[src/rtl/wide_add_sequencer.sv]
// wide_add_sequencer: nibble-serial add/subtract that time-shares one 4-bit adder
module four_bit_adder (
  input  logic [3:0] a,
  input  logic [3:0] b,
  input  logic       cin,
  output logic [3:0] s,
  output logic       cout
);
  assign {cout, s} = {1'b0, a} + {1'b0, b} + {4'b0, cin};
endmodule

module wide_add_sequencer #(
  parameter int WORDS = 4,
  localparam int N = 4 * WORDS
) (
  input  logic         clk,
  input  logic         rst_n,
  input  logic         start,
  input  logic         sub,
  input  logic [N-1:0] a,
  input  logic [N-1:0] b,
  output logic         busy,
  output logic         done,
  output logic [N-1:0] sum,
  output logic         cout,
  output logic         ovf
);
  localparam int IW = $clog2(WORDS);
  typedef enum logic [1:0] {IDLE, RUN, DONE} state_t;
  state_t state, state_n;
  logic [WORDS-1:0][3:0] la, lb, work, res;
  logic [IW-1:0] idx;
  logic [3:0] s;
  logic lsub, carry, co, accept, last;
  four_bit_adder u_add (
    .a   (la[idx]),
    .b   (lb[idx] ^ {4{lsub}}),
    .cin (carry),
    .s   (s),
    .cout(co)
  );
  always_comb begin
    accept = start && state != RUN;
    last = idx == IW'(WORDS - 1);
    state_n = accept ? RUN : (state == RUN) ? (last ? DONE : RUN) : IDLE;
    res = work;
    res[idx] = s;
  end
  always_ff @(posedge clk or negedge rst_n)
    if (!rst_n) state <= IDLE;
    else state <= state_n;
  always_ff @(posedge clk or negedge rst_n) begin
    if (!rst_n) begin
      la <= '0;
      lb <= '0;
      lsub <= 1'b0;
      idx <= '0;
      carry <= 1'b0;
      work <= '0;
      sum <= '0;
      cout <= 1'b0;
      ovf <= 1'b0;
    end else if (accept) begin
      la <= a;
      lb <= b;
      lsub <= sub;
      idx <= '0;
      carry <= sub;
    end else if (state == RUN) begin
      work <= res;
      carry <= co;
      idx <= idx + 1'b1;
      if (last) begin
        sum <= res;
        cout <= co;
        ovf <= (la[WORDS-1][3] == (lb[WORDS-1][3] ^ lsub)) && (s[3] != la[WORDS-1][3]);
      end
    end
  end
  assign busy = state == RUN;
  assign done = state == DONE;
endmodule

[config.mk]
export PLATFORM = asap7
export DESIGN_NAME = wide_add_sequencer
export DESIGN_NICKNAME = d
export VERILOG_FILES = /design/src/rtl/wide_add_sequencer.sv
export SDC_FILE = /design/constraint.sdc
export NUM_CORES = 1
export LEC_CHECK = 0
export BUFFER_PORTS_ARGS = -buffer_cell BUFx2_ASAP7_75t_R
export CORE_MARGIN = 0.75
export CORE_UTILIZATION = 50
export CORNER = TC
export DETAILED_ROUTE_END_ITERATION = 7
export PLACE_DENSITY = 0.73
export SYNTH_ARGS = -nofsm -noshare
export SYNTH_HDL_FRONTEND = slang
export SYNTH_HIERARCHICAL = 1
export SYNTH_MINIMUM_KEEP_SIZE = 0
export SYNTH_SLANG_ARGS = --single-unit
[constraint.sdc]
# times in ps, capacitances in fF
create_clock -name clk -period 1150 [get_ports clk]
set_input_delay 230 -clock clk [delete_from_list [all_inputs] [get_ports clk]]
set_output_delay 230 -clock clk [all_outputs]
set_load 2 [all_outputs]
[asap7_excerpts/config.mk]
# Some lines of asap7/config.mk
# The design's config.mk overrides what is set with ?=.
export DONT_USE_CELLS          = *x1p*_ASAP7* *xp*_ASAP7*
export DONT_USE_CELLS          += SDF* ICG*
export IO_PLACER_H             ?= M4
export IO_PLACER_V             ?= M5
export PLACE_DENSITY ?= 0.60
export MIN_ROUTING_LAYER       ?= M2
export MIN_CLK_ROUTING_LAYER   ?= M4
export MAX_ROUTING_LAYER       ?= M7
[asap7_excerpts/tech.lef]
# Some lines of asap7/lef/asap7_tech_1x_201209.lef
LAYER M1
  TYPE ROUTING ;
  DIRECTION VERTICAL ;
  PITCH 0.036 ;
  WIDTH 0.018 ;
END M1
LAYER M2
  TYPE ROUTING ;
  DIRECTION HORIZONTAL ;
  WIDTH 0.018 ;
  PITCH 0.045 0.036 ;
END M2
LAYER M3
  TYPE ROUTING ;
  DIRECTION VERTICAL ;
  PITCH 0.036 ;
  WIDTH 0.018 ;
END M3
LAYER M4
  TYPE ROUTING ;
  DIRECTION HORIZONTAL ;
  PITCH 0.048 ;
  WIDTH 0.024 ;
END M4
LAYER M5
  TYPE ROUTING ;
  DIRECTION VERTICAL ;
  PITCH 0.048 ;
  WIDTH 0.024 ;
END M5
LAYER M6
  TYPE ROUTING ;
  DIRECTION HORIZONTAL ;
  PITCH 0.064 ;
  WIDTH 0.032 ;
END M6
LAYER M7
  TYPE ROUTING ;
  DIRECTION VERTICAL ;
  PITCH 0.064 ;
  WIDTH 0.032 ;
  TYPE ROUTING ;
  DIRECTION VERTICAL ;
END M7
# Some lines of asap7/lef/asap7sc7p5t_28_R_1x_220121a.lef
SITE asap7sc7p5t
  CLASS CORE ;
  SIZE 0.054 BY 0.270 ;
END asap7sc7p5t
[asap7_excerpts/setRC.tcl]
# Some lines of asap7/setRC.tcl
# kohm/um and fF/um, for estimates until the routed wires are extracted.
set_layer_rc -layer M2 -resistance 4.62311E-02 -capacitance 1.84542E-01
set_layer_rc -layer M3 -resistance 3.63251E-02 -capacitance 1.53955E-01
set_layer_rc -layer M4 -resistance 2.03083E-02 -capacitance 1.89434E-01
set_layer_rc -layer M5 -resistance 1.93005E-02 -capacitance 1.71593E-01
set_layer_rc -layer M6 -resistance 1.18619E-02 -capacitance 1.76146E-01
set_layer_rc -layer M7 -resistance 1.25311E-02 -capacitance 1.47030E-01
set_wire_rc -signal -resistance 3.23151E-02 -capacitance 1.73323E-01
set_wire_rc -clock -resistance 5.13971E-02 -capacitance 1.44549E-01
[asap7_excerpts/cells.lib]
/* Excerpt of the cell library that the flow read, with its values unchanged. It holds, for a
   selection of cell families, the type with the most instances after synthesis of the first run.
   Some cells of the worst setup path after layout of the first run are included. Delay tables are
   given for some arcs of that path. Where several tables fit an arc's edges, the slowest sets its
   delay; tables that set no delay on this path are left out. Units and nominal conditions, the same
   in each file, are given once. Everything else is left out. */
/* asap7/lib/NLDM/asap7sc7p5t_AO_RVT_TT_nldm_211120.lib.gz */
library (asap7sc7p5t_AO_RVT_TT_nldm_211120) {
  delay_model : table_lookup;
  capacitive_load_unit (1,ff);
  leakage_power_unit : "1pW";
  time_unit : "1ps";
  voltage_unit : "1V";
  input_threshold_pct_fall : 50;
  input_threshold_pct_rise : 50;
  nom_temperature : 25;
  nom_voltage : 0.7;
  output_threshold_pct_fall : 50;
  output_threshold_pct_rise : 50;
  slew_lower_threshold_pct_fall : 10;
  slew_lower_threshold_pct_rise : 10;
  slew_upper_threshold_pct_fall : 90;
  slew_upper_threshold_pct_rise : 90;
  operating_conditions (PVT_0P7V_25C) {
    process : 1;
    temperature : 25;
    voltage : 0.7;
  }
  cell (AO21x1_ASAP7_75t_R) {
    area : 0.08748;
    leakage_power () {
      value : 121.333;
    }
    pin (Y) {
      direction : output;
      function : "(A1 * A2) + (B)";
    }
    pin (A1) {
      direction : input;
      capacitance : 0.556025;
      rise_capacitance : 0.556025;
      fall_capacitance : 0.547479;
    }
    pin (A2) {
      direction : input;
      capacitance : 0.57002;
      rise_capacitance : 0.57002;
      fall_capacitance : 0.56961;
    }
    pin (B) {
      direction : input;
      capacitance : 0.570737;
      rise_capacitance : 0.56451;
      fall_capacitance : 0.570737;
    }
  }
}
/* asap7/lib/NLDM/asap7sc7p5t_SEQ_RVT_TT_nldm_220123.lib */
library (asap7sc7p5t_SEQ_RVT_TT_nldm_220123) {
  cell (DFFASRHQNx1_ASAP7_75t_R) {
    area : 0.37908;
    leakage_power () {
      value : 288.555;
    }
    pin (QN) {
      direction : output;
      function : "IQN";
    }
    pin (CLK) {
      direction : input;
      capacitance : 0.462899;
      rise_capacitance : 0.462899;
      fall_capacitance : 0.461096;
    }
    pin (D) {
      direction : input;
      capacitance : 0.561679;
      rise_capacitance : 0.561679;
      fall_capacitance : 0.558755;
    }
    pin (RESETN) {
      direction : input;
      capacitance : 0.73979;
      rise_capacitance : 0.73979;
      fall_capacitance : 0.737324;
    }
    pin (SETN) {
      direction : input;
      capacitance : 1.07945;
      rise_capacitance : 1.07724;
      fall_capacitance : 1.07945;
    }
    ff (IQN,IQNN) {
      clear : "!SETN";
      clocked_on : "CLK";
      next_state : "!D";
      preset : "!RESETN";
    }
  }
}
/* asap7/lib/NLDM/asap7sc7p5t_SIMPLE_RVT_TT_nldm_211120.lib.gz */
library (asap7sc7p5t_SIMPLE_RVT_TT_nldm_211120) {
  lu_table_template (delay_template_7x7_x1) {
    variable_1 : input_net_transition;
    variable_2 : total_output_net_capacitance;
  }
  cell (MAJx2_ASAP7_75t_R) {
    area : 0.13122;
    pin (Y) {
      direction : output;
      function : "(A * B) + (A * C) + (B * C)";
      timing () {
        related_pin : "A";
        timing_sense : positive_unate;
        timing_type : combinational;
        when : "(B * !C)";
        cell_fall (delay_template_7x7_x1) {
          index_1 ("5, 10, 20, 40, 80, 160, 320");
          index_2 ("1.44, 2.88, 5.76, 11.52, 23.04, 46.08, 92.16");
          values ( \
            "25.9085, 29.4575, 35.3143, 45.5243, 64.6556, 102.246, 177.167", \
            "27.2903, 30.8403, 36.6887, 46.9086, 66.0383, 103.63, 178.558", \
            "30.4606, 34.0096, 39.8619, 50.0828, 69.221, 106.822, 181.745", \
            "36.6689, 40.2145, 46.0678, 56.2548, 75.4074, 112.994, 187.931", \
            "46.0994, 49.8746, 55.8938, 66.3094, 85.5854, 123.175, 198.113", \
            "59.1421, 63.1117, 69.4743, 79.9527, 99.2506, 137.094, 212.067", \
            "76.7644, 81.3324, 88.1767, 99.0392, 118.339, 156.168, 231.184" \
          );
        }
      }
    }
    pin (A) {
      direction : input;
      capacitance : 0.597618;
      rise_capacitance : 0.597254;
      fall_capacitance : 0.597618;
    }
    pin (B) {
      direction : input;
      capacitance : 1.12771;
      rise_capacitance : 1.11877;
      fall_capacitance : 1.12771;
    }
    pin (C) {
      direction : input;
      capacitance : 0.95901;
      rise_capacitance : 0.95901;
      fall_capacitance : 0.958178;
    }
  }
  cell (NAND2x1_ASAP7_75t_R) {
    area : 0.08748;
    leakage_power () {
      value : 91.2355;
    }
    pin (Y) {
      direction : output;
      function : "(!A) + (!B)";
    }
    pin (A) {
      direction : input;
      capacitance : 0.990183;
      rise_capacitance : 0.990183;
      fall_capacitance : 0.953971;
    }
    pin (B) {
      direction : input;
      capacitance : 0.990331;
      rise_capacitance : 0.988843;
      fall_capacitance : 0.990331;
    }
  }
  cell (XNOR2x2_ASAP7_75t_R) {
    area : 0.16038;
    pin (Y) {
      direction : output;
      function : "(A * B) + (!A * !B)";
      timing () {
        related_pin : "B";
        timing_sense : negative_unate;
        timing_type : combinational;
        when : "!A";
        cell_fall (delay_template_7x7_x1) {
          index_1 ("5, 10, 20, 40, 80, 160, 320");
          index_2 ("1.44, 2.88, 5.76, 11.52, 23.04, 46.08, 92.16");
          values ( \
            "34.1295, 37.7838, 43.7251, 54.0229, 73.1925, 110.789, 185.707", \
            "35.6131, 39.2336, 45.1802, 55.4651, 74.6497, 112.252, 187.178", \
            "38.2382, 41.883, 47.8217, 58.1077, 77.2829, 114.908, 189.825", \
            "42.1618, 45.8018, 51.7357, 62.0223, 81.1895, 118.785, 193.701", \
            "47.7911, 51.4048, 57.3205, 67.564, 86.7248, 124.338, 199.27", \
            "55.7011, 59.3283, 65.2642, 75.5284, 94.6766, 132.29, 207.137", \
            "66.5066, 70.1011, 76.0546, 86.3914, 105.582, 143.169, 218.006" \
          );
        }
      }
    }
    pin (A) {
      direction : input;
      capacitance : 0.972655;
      rise_capacitance : 0.968393;
      fall_capacitance : 0.972655;
    }
    pin (B) {
      direction : input;
      capacitance : 0.940348;
      rise_capacitance : 0.940348;
      fall_capacitance : 0.83577;
    }
  }
}
The excerpt's cells in the synthesized netlist of the first run.
Cells by type: DFFASRHQNx1 (number 68, area 25.777 um^2); AO21x1 (number 47, area 4.112 um^2); NAND2x1 (number 34, area 2.974 um^2); XNOR2x2 (number 7, area 1.123 um^2); MAJx2 (number 4, area 0.525 um^2); other types (27) (number 164, area 14.770 um^2); all cells (number 324, area 49.280 um^2).

Slew, load and delay along the final worst setup path of the first run. Extracted parasitics: loads include the wires, and delays are computed at the effective capacitance, not at the whole load.

Path kind: register to register. Launch clock arrival: 63.4 ps.

Arcs: DFFASRHQNx1 (pins CLK to QN, edges rise to rise, wire delay to the input 0.0 ps, slew at the input 36.9 ps, load capacitance 23.27 fF, cell delay 156.4 ps); INVx3 (pins A to Y, edges rise to fall, wire delay to the input 7.8 ps, slew at the input 225.6 ps, load capacitance 9.73 fF, cell delay 51.5 ps); OAI21x1 (pins A2 to Y, edges fall to rise, wire delay to the input 1.6 ps, slew at the input 71.2 ps, load capacitance 0.64 fF, cell delay 21.3 ps); AO21x1 (pins A2 to Y, edges rise to rise, wire delay to the input 0.0 ps, slew at the input 23.4 ps, load capacitance 1.14 fF, cell delay 23.8 ps); XNOR2x2 (pins B to Y, edges rise to fall, wire delay to the input 0.1 ps, slew at the input 16.1 ps, load capacitance 2.08 fF, cell delay 38.8 ps); FAx1 (pins B to CON, edges fall to rise, wire delay to the input 0.1 ps, slew at the input 15.4 ps, load capacitance 1.79 fF, cell delay 32.3 ps); INVx3 (pins A to Y, edges rise to fall, wire delay to the input 0.1 ps, slew at the input 50.4 ps, load capacitance 2.38 fF, cell delay 14.2 ps); MAJx2 (pins A to Y, edges fall to fall, wire delay to the input 0.2 ps, slew at the input 16.3 ps, load capacitance 1.12 fF, cell delay 28.5 ps); MAJx2 (pins C to Y, edges fall to fall, wire delay to the input 0.1 ps, slew at the input 11.1 ps, load capacitance 1.59 fF, cell delay 29.4 ps); XNOR2x1 (pins B to Y, edges fall to fall, wire delay to the input 0.1 ps, slew at the input 12.9 ps, load capacitance 4.88 fF, cell delay 32.7 ps); OR3x1 (pins B to Y, edges fall to fall, wire delay to the input 0.6 ps, slew at the input 37.1 ps, load capacitance 0.59 fF, cell delay 34.1 ps); AND3x1 (pins B to Y, edges fall to fall, wire delay to the input 0.0 ps, slew at the input 11.5 ps, load capacitance 1.19 fF, cell delay 18.6 ps); AOI21x1 (pins B to Y, edges fall to rise, wire delay to the input 0.1 ps, slew at the input 12.9 ps, load capacitance 0.61 fF, cell delay 12.2 ps).

Arrival time: 568.0 ps. Required time: 1199.9 ps. Setup slack: 631.9 ps.

==> metrics.md, run 1 <==
| Metric | Value |
|---|---|
| Status | `finished, final reports clean` |
| Crit end category | `flop` |
| CTS Buffer Depth | `2` |
| Worst EP required | `1200 ps` |
| Worst Hold Depth | `1` |
| Distinct cells, synth | `32` |
| Avg Inst Size Synth | `0.152 um^2` |
| Reg2reg path depth | `12` |
| Post-CTS Hold Buffers | `0` |
| Post-CTS sizing | `0` |
| Vias in the first global route | `2,982` |
| Final Max Slew Viols | `0` |
| Max-cap violation count | `0` |
| Die ar. | `131 um^2` |
| Slew at the pin closest to its max-slew limit | `227 ps` |
| Post-detailed-route count of antenna-violating nets | `0` |
| Fraction of registers with async set/reset | `100%` |
| Top cell type's share of synthesized area | `52.3%` |
| Slew HR | `29.1%` |
| Drt wl/cell | `1.48 um` |
| PortBufs | `55` |
| DR pass1 iterations | `3` |
| Unrepaired setup endpoints after global routing | `false` |
| Overall Global Routing Usage | `7.58%` |
| Multi-input logic area | `19.8 um^2` |
| Clock-pin slew on the worst setup and hold paths | `37 ps` |
| CTS Root Cell | `BUFx2` |
| Clk Latency, worst-skew pair | `63 ps` |
| Vias | `3,101` |
| Pre-CTS setup slack | `635 ps` |
| Residual DRC count | `0` |
| Leading post-synthesis cells by cell area | `DFFASRHQNx1 52%, AO21x1 8.3%, NAND2x1 6.0%, NOR2x1 5.3%, OA21x2 4.8%` |
| Post-detail-place hpwl | `557 um` |
| Nets | `479` |
| Chip Width | `11.4 um` |
| CORE AREA | `96.1 um^2` |
| FF+latch count, synth | `68` |
| Antenna diodes | `0` |
| Fillers | `539` |
| Chip Height | `11.4 um` |
| Register area share after synthesis | `52.3%` |
| Leak Pwr | `0.0360 uW` |
| Total CTS buffers | `9` |
| Cell Area, Synth | `49.3 um^2` |
| Largest net degree at the start of global routing | `69` |
| Clk_skew | `6.48 ps` |
| Layout area overhead | `18.1%` |
| Final min period | `518 ps` |
| CTS tree | `built` |
| Vias/cell | `5.99` |
| Total global routing overflow | `0` |
| Fmax | `1930 MHz` |
| First-pass GRT wire length | `1.33 mm` |
| Initial Util | `51.3%` |
| Largest area contributor in the netlist | `DFFASRHQNx1` |
| Setup CP Type | `reg2reg` |
| IO Count | `56` |
| R2R Setup Slk | `632 ps` |
| Fin crit share | `45.1%` |
| Final setup vio count | `0` |
| PwrDens | `7540 mW/mm^2` |
| H-Tree Depth | `3` |
| CTS Sinks | `68` |
| YS warnings | `33` |
| Fin. Hold Viols | `0` |
| Worst path arrival time | `568 ps` |
| Max VDD drop | `2270 uV` |
| Share of layout cells above drive strength 1 | `31.6%` |
| Register area | `25.8 um^2` |
| CP Launch Type | `flop` |
| Total Wirelength | `768 um` |
| Setup Total Neg Slack | `0 ps` |
| Gpl congestion | `0.542` |
| Crit path max fanout | `29` |
| Post-Syn Instances | `324` |
| Ys flop type | `DFFASRHQNx1` |
| Starting DRT DRC Count | `107` |
| Row cnt | `36` |
| Setup WS post-layout | `632 ps` |
| # Post-CTS Setup Buffers | `0` |
| Hold WC Path Type | `reg2reg` |
| Commonest non-fill, non-tap cells in the layout | `68 x DFFASRHQNx1, 68 x TIEHIx1, 64 x BUFx2` |
[worst paths after layout]
| kind | start | endpoint |
|---|---|---|
| max | idx[0] | ovf |
| min | sum[15] | sum[15] |
| max reg2reg | idx[0] | ovf |
| min reg2reg | sum[15] | sum[15] |
| max in group asynchronous | rst_n | sum[0] |
| min in group asynchronous | rst_n | la[6] |
[state kept, by name, indices dropped and copies added, names as in the netlist]
signal,cells
carry,1
cout,1
idx,2
la,16
lb,16
lsub,1
ovf,1
state,2
sum,16
work,12
[synth_stat cells, types with 2 or more instances]
library cell / number
BUFx3: 3
OR2x2: 9
AO21x1: 47
OR3x1: 2
BUFx2: 10
AND2x2: 10
BUFx4f: 2
XNOR2x2: 7
INVx1: 33
NOR2x1: 30
INVx3: 2
OA21x2: 23
FAx1: 2
INVx4: 2
MAJx2: 4
NAND2x1: 34
OA211x2: 8
DFFASRHQNx1: 68
OAI21x1: 13
OR4x1: 2
BUFx12f: 2
[report_power, final]
part           internal [uW]  switching [uW]  leakage [uW]
Combinational            121             119        0.0221
Sequential               121            31.6        0.0120
Clock                   20.4            25.8       0.00192
[routing by layer]
| layer | part of all wire, % | wire [um] | up-vias | global-route usage, % |
|---|---|---|---|---|
| M1 | - | - | 1199 | - |
| M3 | 49 | 378 | 146 | 14.7 |
| M6 | 0 | 0 | 0 | 0 |
| M5 | 3.4 | 26 | 0 | 2.99 |
| M7 | 0 | 0 | - | 0 |
| M4 | 6.9 | 53 | 35 | 2.14 |
| M2 | 40 | 309 | 1721 | 17.5 |
[worst max-delay path, cell delays in order, from the launching register on]
cell and delay [ps]:
DFFASRHQNx1 156, INVx3 52, OAI21x1 21, AO21x1 24, XNOR2x2 39, FAx1 32, INVx3 14, MAJx2 28
MAJx2 29, XNOR2x1 33, OR3x1 34, AND3x1 19, AOI21x1 12
[kinds of logic after synthesis]
logic type,Yosys count,share of synthesized area (%)
buffers and inverters,55,7.43
xor gates and xnor gates,9,2.96
and+or+nand+nor,92,16.7
other,1,0.0888
DFF,68,52.3
adders and majority gates,6,1.89
AOI/OAI and AO/OA,93,18.6
[per-stage QoR]
step	utilization, %	total power, uW	cell area, um^2	cells	hold slack (ps)
after global routing	60.6	457	58.2	518	56.6
after floorplan	-	373	52.2	391	54.8
after detailed placement	58.9	397	56.6	502	57.1
final	60.6	439	58.2	518	54.5
after global placement	58.9	394	56.6	502	56.8
after CTS	60.6	442	58.2	518	55.0
[final cells by class]
type / instances / share of cell area (%)
sequential: 68 / 44.3
multi-input combinational: 200 / 34.0
timing repair buffer: 57 / 7.19
tie: 68 / 5.11
tap: 72 / 3.61
inverter: 37 / 3.03
clock buffer: 12 / 2.18
clock inverter: 4 / 0.576
Power figures use the tool's default switching activity.
==> run 2: changes to the inputs <==
Settings changed: ABC_AREA from default to 1, PLACE_DENSITY 0.73 to 0.72.
Clock period 1150 ps to 480 ps, I/O delays scaled along.
==> run 2 against run 1 <==
Sequential share of layout area down 5.5 points; critical path depth grew 3; critical path type unchanged; register-to-register slack got worse by 600 ps; worst setup slack worse by 600 ps; first-iteration DRC count shrank 44%; cell count increased by 18%; worst hold slack got worse by 2.4 ps; flip-flop and latch count unchanged.
==> metrics.md, run 2 <==
| Metric | Value |
|---|---|
| Clock-pin slew on the worst setup and hold paths | `21 ps (-16 ps)` |
| Clk Latency, worst-skew pair | `62 ps (-2 ps)` |
| Total Wirelength | `1.01 mm (+31%)` |
| Post-detailed-route count of antenna-violating nets | `0 (unchanged)` |
| Commonest non-fill, non-tap cells in the layout | `68 x DFFASRHQNx1, 68 x TIEHIx1, 58 x BUFx2` |
| Register area share after synthesis | `45.4% (-6.9 points)` |
| Total CTS buffers | `9 (unchanged)` |
| Xor and xnor fraction of the mapped netlist area | `1.44% (-1.5 points)` |
| Post-detail-place hpwl | `731 um (+31%)` |
| CORE AREA | `112 um^2 (+17%)` |
| Crit path max fanout | `20 (-31%)` |
| FF-to-FF End | `sum[3]` |
| Vias/cell | `6.19 (+3.4%)` |
| Largest area contributor in the netlist | `DFFASRHQNx1` |
| Post-CTS sizing | `0 (unchanged)` |
| CTS Sinks | `68 (unchanged)` |
| IO Count | `56 (unchanged)` |
| Crit end category | `flop` |
| Top Registers | `la x16, lb x16, sum x16` |
| Vias | `3,768 (+22%)` |
| Avg Inst Size Synth | `0.140 um^2 (-8.3%)` |
| Leading post-synthesis cells by cell area | `DFFASRHQNx1 45%, AOI21x1 9.9%, NAND2x1 6.0%, NOR2x1 5.7%, INVx1 4.4%` |
| Worst path arrival time | `492 ps (-77 ps)` |
| Clk_skew | `3.54 ps (-2.95 ps)` |
| H-Tree Depth | `3 (unchanged)` |
| Die ar. | `148 um^2 (+13%)` |
| Hold WC Path Type | `in2async` |
| Final Core Density | `59.3% (-1.3 points)` |
| Fraction of registers with async set/reset | `100% (unchanged)` |
| PortBufs | `55 (unchanged)` |
| Cell Area, Synth | `56.8 um^2 (+15%)` |
| Chip Height | `12.2 um (+6.4%)` |
| Total global routing overflow | `0 (unchanged)` |
| Final Max Slew Viols | `0 (unchanged)` |
| Critical Path, Cell by Cell | `BUFx3 > NOR2x1 > INVx1 > AOI21x1 > OAI21x1 > NAND2x1 > FAx1 > INVx4 > NAND2x2 > NAND2x1 > OAI21x1 > XOR2x1 > NOR2x1 > AO21x1 > AOI21x1` |
| Layout area overhead | `17.0%` |
| Fillers | `610 (+13%)` |
| Initial Util | `50.7% (-0.61 points)` |
| # Post-CTS Setup Buffers | `0 (unchanged)` |
| Fin crit share | `93.6% (+49 points)` |
| Crit-path slowest cell | `DFFASRHQNx1` |
| Final min period | `449 ps (-68.9 ps)` |
| DR pass1 iterations | `4 (+1)` |
| Setup CP Type | `reg2reg` |
| Vias in the first global route | `3,636 (+22%)` |
| Largest family of logic cells by synthesized area | `compound AO/OA/AOI/OAI gates` |
| Starting DRT DRC Count | `60 (-44%)` |
| FF+latch count, synth | `68 (unchanged)` |
| Count leader, synth | `DFFASRHQNx1` |
| Reg-to-Reg Start | `idx[0]` |
| Overall Global Routing Usage | `8.82% (+1.2 points)` |
| Status | `finished, final reports clean` |
| Gpl congestion | `0.549 (+1.3%)` |
| Row cnt | `39 (+8.3%)` |
| Adder-Cell Fraction of Synth Area | `0.719% (-1.2 points)` |
| Drt wl/cell | `1.66 um (+12%)` |
| Fmax | `2230 MHz (+15%)` |
| Critical Path Max Stage Delay | `61 ps (-95 ps)` |
| Distinct cells, synth | `30 (-6.3%)` |
| Fin. Hold Viols | `0 (unchanged)` |
| Ys flop type | `DFFASRHQNx1` |
| Slew HR | `47.2% (+18 points)` |
| Antenna diodes | `0 (unchanged)` |
| First-pass GRT wire length | `1.69 mm (+28%)` |
| Simple-gate share of the synthesized area | `21.5% (+4.8 points)` |
| Chip Width | `12.2 um (+6.4%)` |
| R2R Setup Slk | `31 ps (-601 ps)` |
| Post-Syn Instances | `407 (+26%)` |
| Max-cap violation count | `0 (unchanged)` |
| Unrepaired setup endpoints after global routing | `false` |
| Final setup vio count | `0 (unchanged)` |
| Share of layout cells above drive strength 1 | `26.9% (-4.7 points)` |
| Worst EP required | `522 ps (-678 ps)` |
| Residual DRC count | `0 (unchanged)` |
| Compound-Gate Fraction of Synth Area | `21.8% (+3.2 points)` |
| CTS tree | `built` |
| Post-CTS Hold Buffers | `0 (unchanged)` |
| Setup Total Neg Slack | `0 ps (unchanged)` |
| Nets | `564 (+18%)` |
| Largest net degree at the start of global routing | `52 (-25%)` |
| Top cell type's share of synthesized area | `45.4% (-6.9 points)` |
| Slew at the pin closest to its max-slew limit | `169 ps (-57.9 ps)` |
| Reg2reg path depth | `15 (+3)` |
| CTS Root Cell | `BUFx4` |
| Commonest cells in the netlist | `68 x DFFASRHQNx1, 57 x INVx1, 48 x AOI21x1` |
| YS warnings | `33 (unchanged)` |
| CP Launch Type | `flop` |
| CTS Buffer Depth | `2 (unchanged)` |
-- run 2: how the worst max path moves through the flow --
stage	from	endpoint	slack (ps)	cells after the start
floorplan	idx[0]	work[3]	50	16
global placement	idx[0]	sum[3]	40	15
detailed placement	idx[0]	sum[3]	33	15
CTS	idx[0]	sum[3]	34	15
global route	idx[0]	sum[3]	12	15
finish	idx[0]	sum[3]	31	15
-- run 2: layout make-up --
| class | count | area (um^2) | area share, % |
|---|---|---|---|
| Sequential cell | 68 | 25.8 | 38.8 |
| Clock buffer | 16 | 1.87 | 2.81 |
| Multi-Input combinational cell | 252 | 25.9 | 38.9 |
| Timing Repair Buffer | 65 | 4.88 | 7.35 |
| Tap cell | 78 | 2.27 | 3.42 |
| Inverter | 62 | 2.84 | 4.28 |
| Tie cell | 68 | 2.97 | 4.47 |
-- run 2: cell families after synthesis --
family	after synthesis
flops	68
other cells	1
fa+ha+maj	2
xor+xnor	5
compound gates	112
simple gates	133
buf+inv	86
-- run 2: per-stage QoR --
step	worst slack, ps	cells	hold WS, ps	instance area, um^2
CTS	34.3	609	52.6	66.5
floorplan	49.7	474	56.1	59.7
global placement	40.4	593	58.1	64.6
detailed placement	32.6	593	58.5	64.6
finish	30.8	609	52.0	66.5
global route	11.8	609	50.7	66.5
-- run 2: layer usage --
layer / up-vias / global-route usage, % / wire length, um
M7: - / 0 / 0
M6: 0 / 0 / 0
M5: 2 / 3.12 / 31
M4: 40 / 2.29 / 89
M3: 199 / 16.9 / 465
M2: 2078 / 21.3 / 421
M1: 1449 / - / -
-- run 2: critical path: cells and delay by family (launching register included) --
| family | cells | cell delay, ps |
|---|---|---|
| xor gates and xnor gates | 1 | 48 |
| adders and majority gates | 1 | 49 |
| DFF | 1 | 61 |
| buffers and inverters | 3 | 83 |
| AOI/OAI and AO/OA | 5 | 91 |
| and+or+nand+nor | 5 | 93 |
Power of run 2 is left out: the tool's default activity adds up to more than one toggle a clock period on the data nets, which glitch-free logic cannot reach.
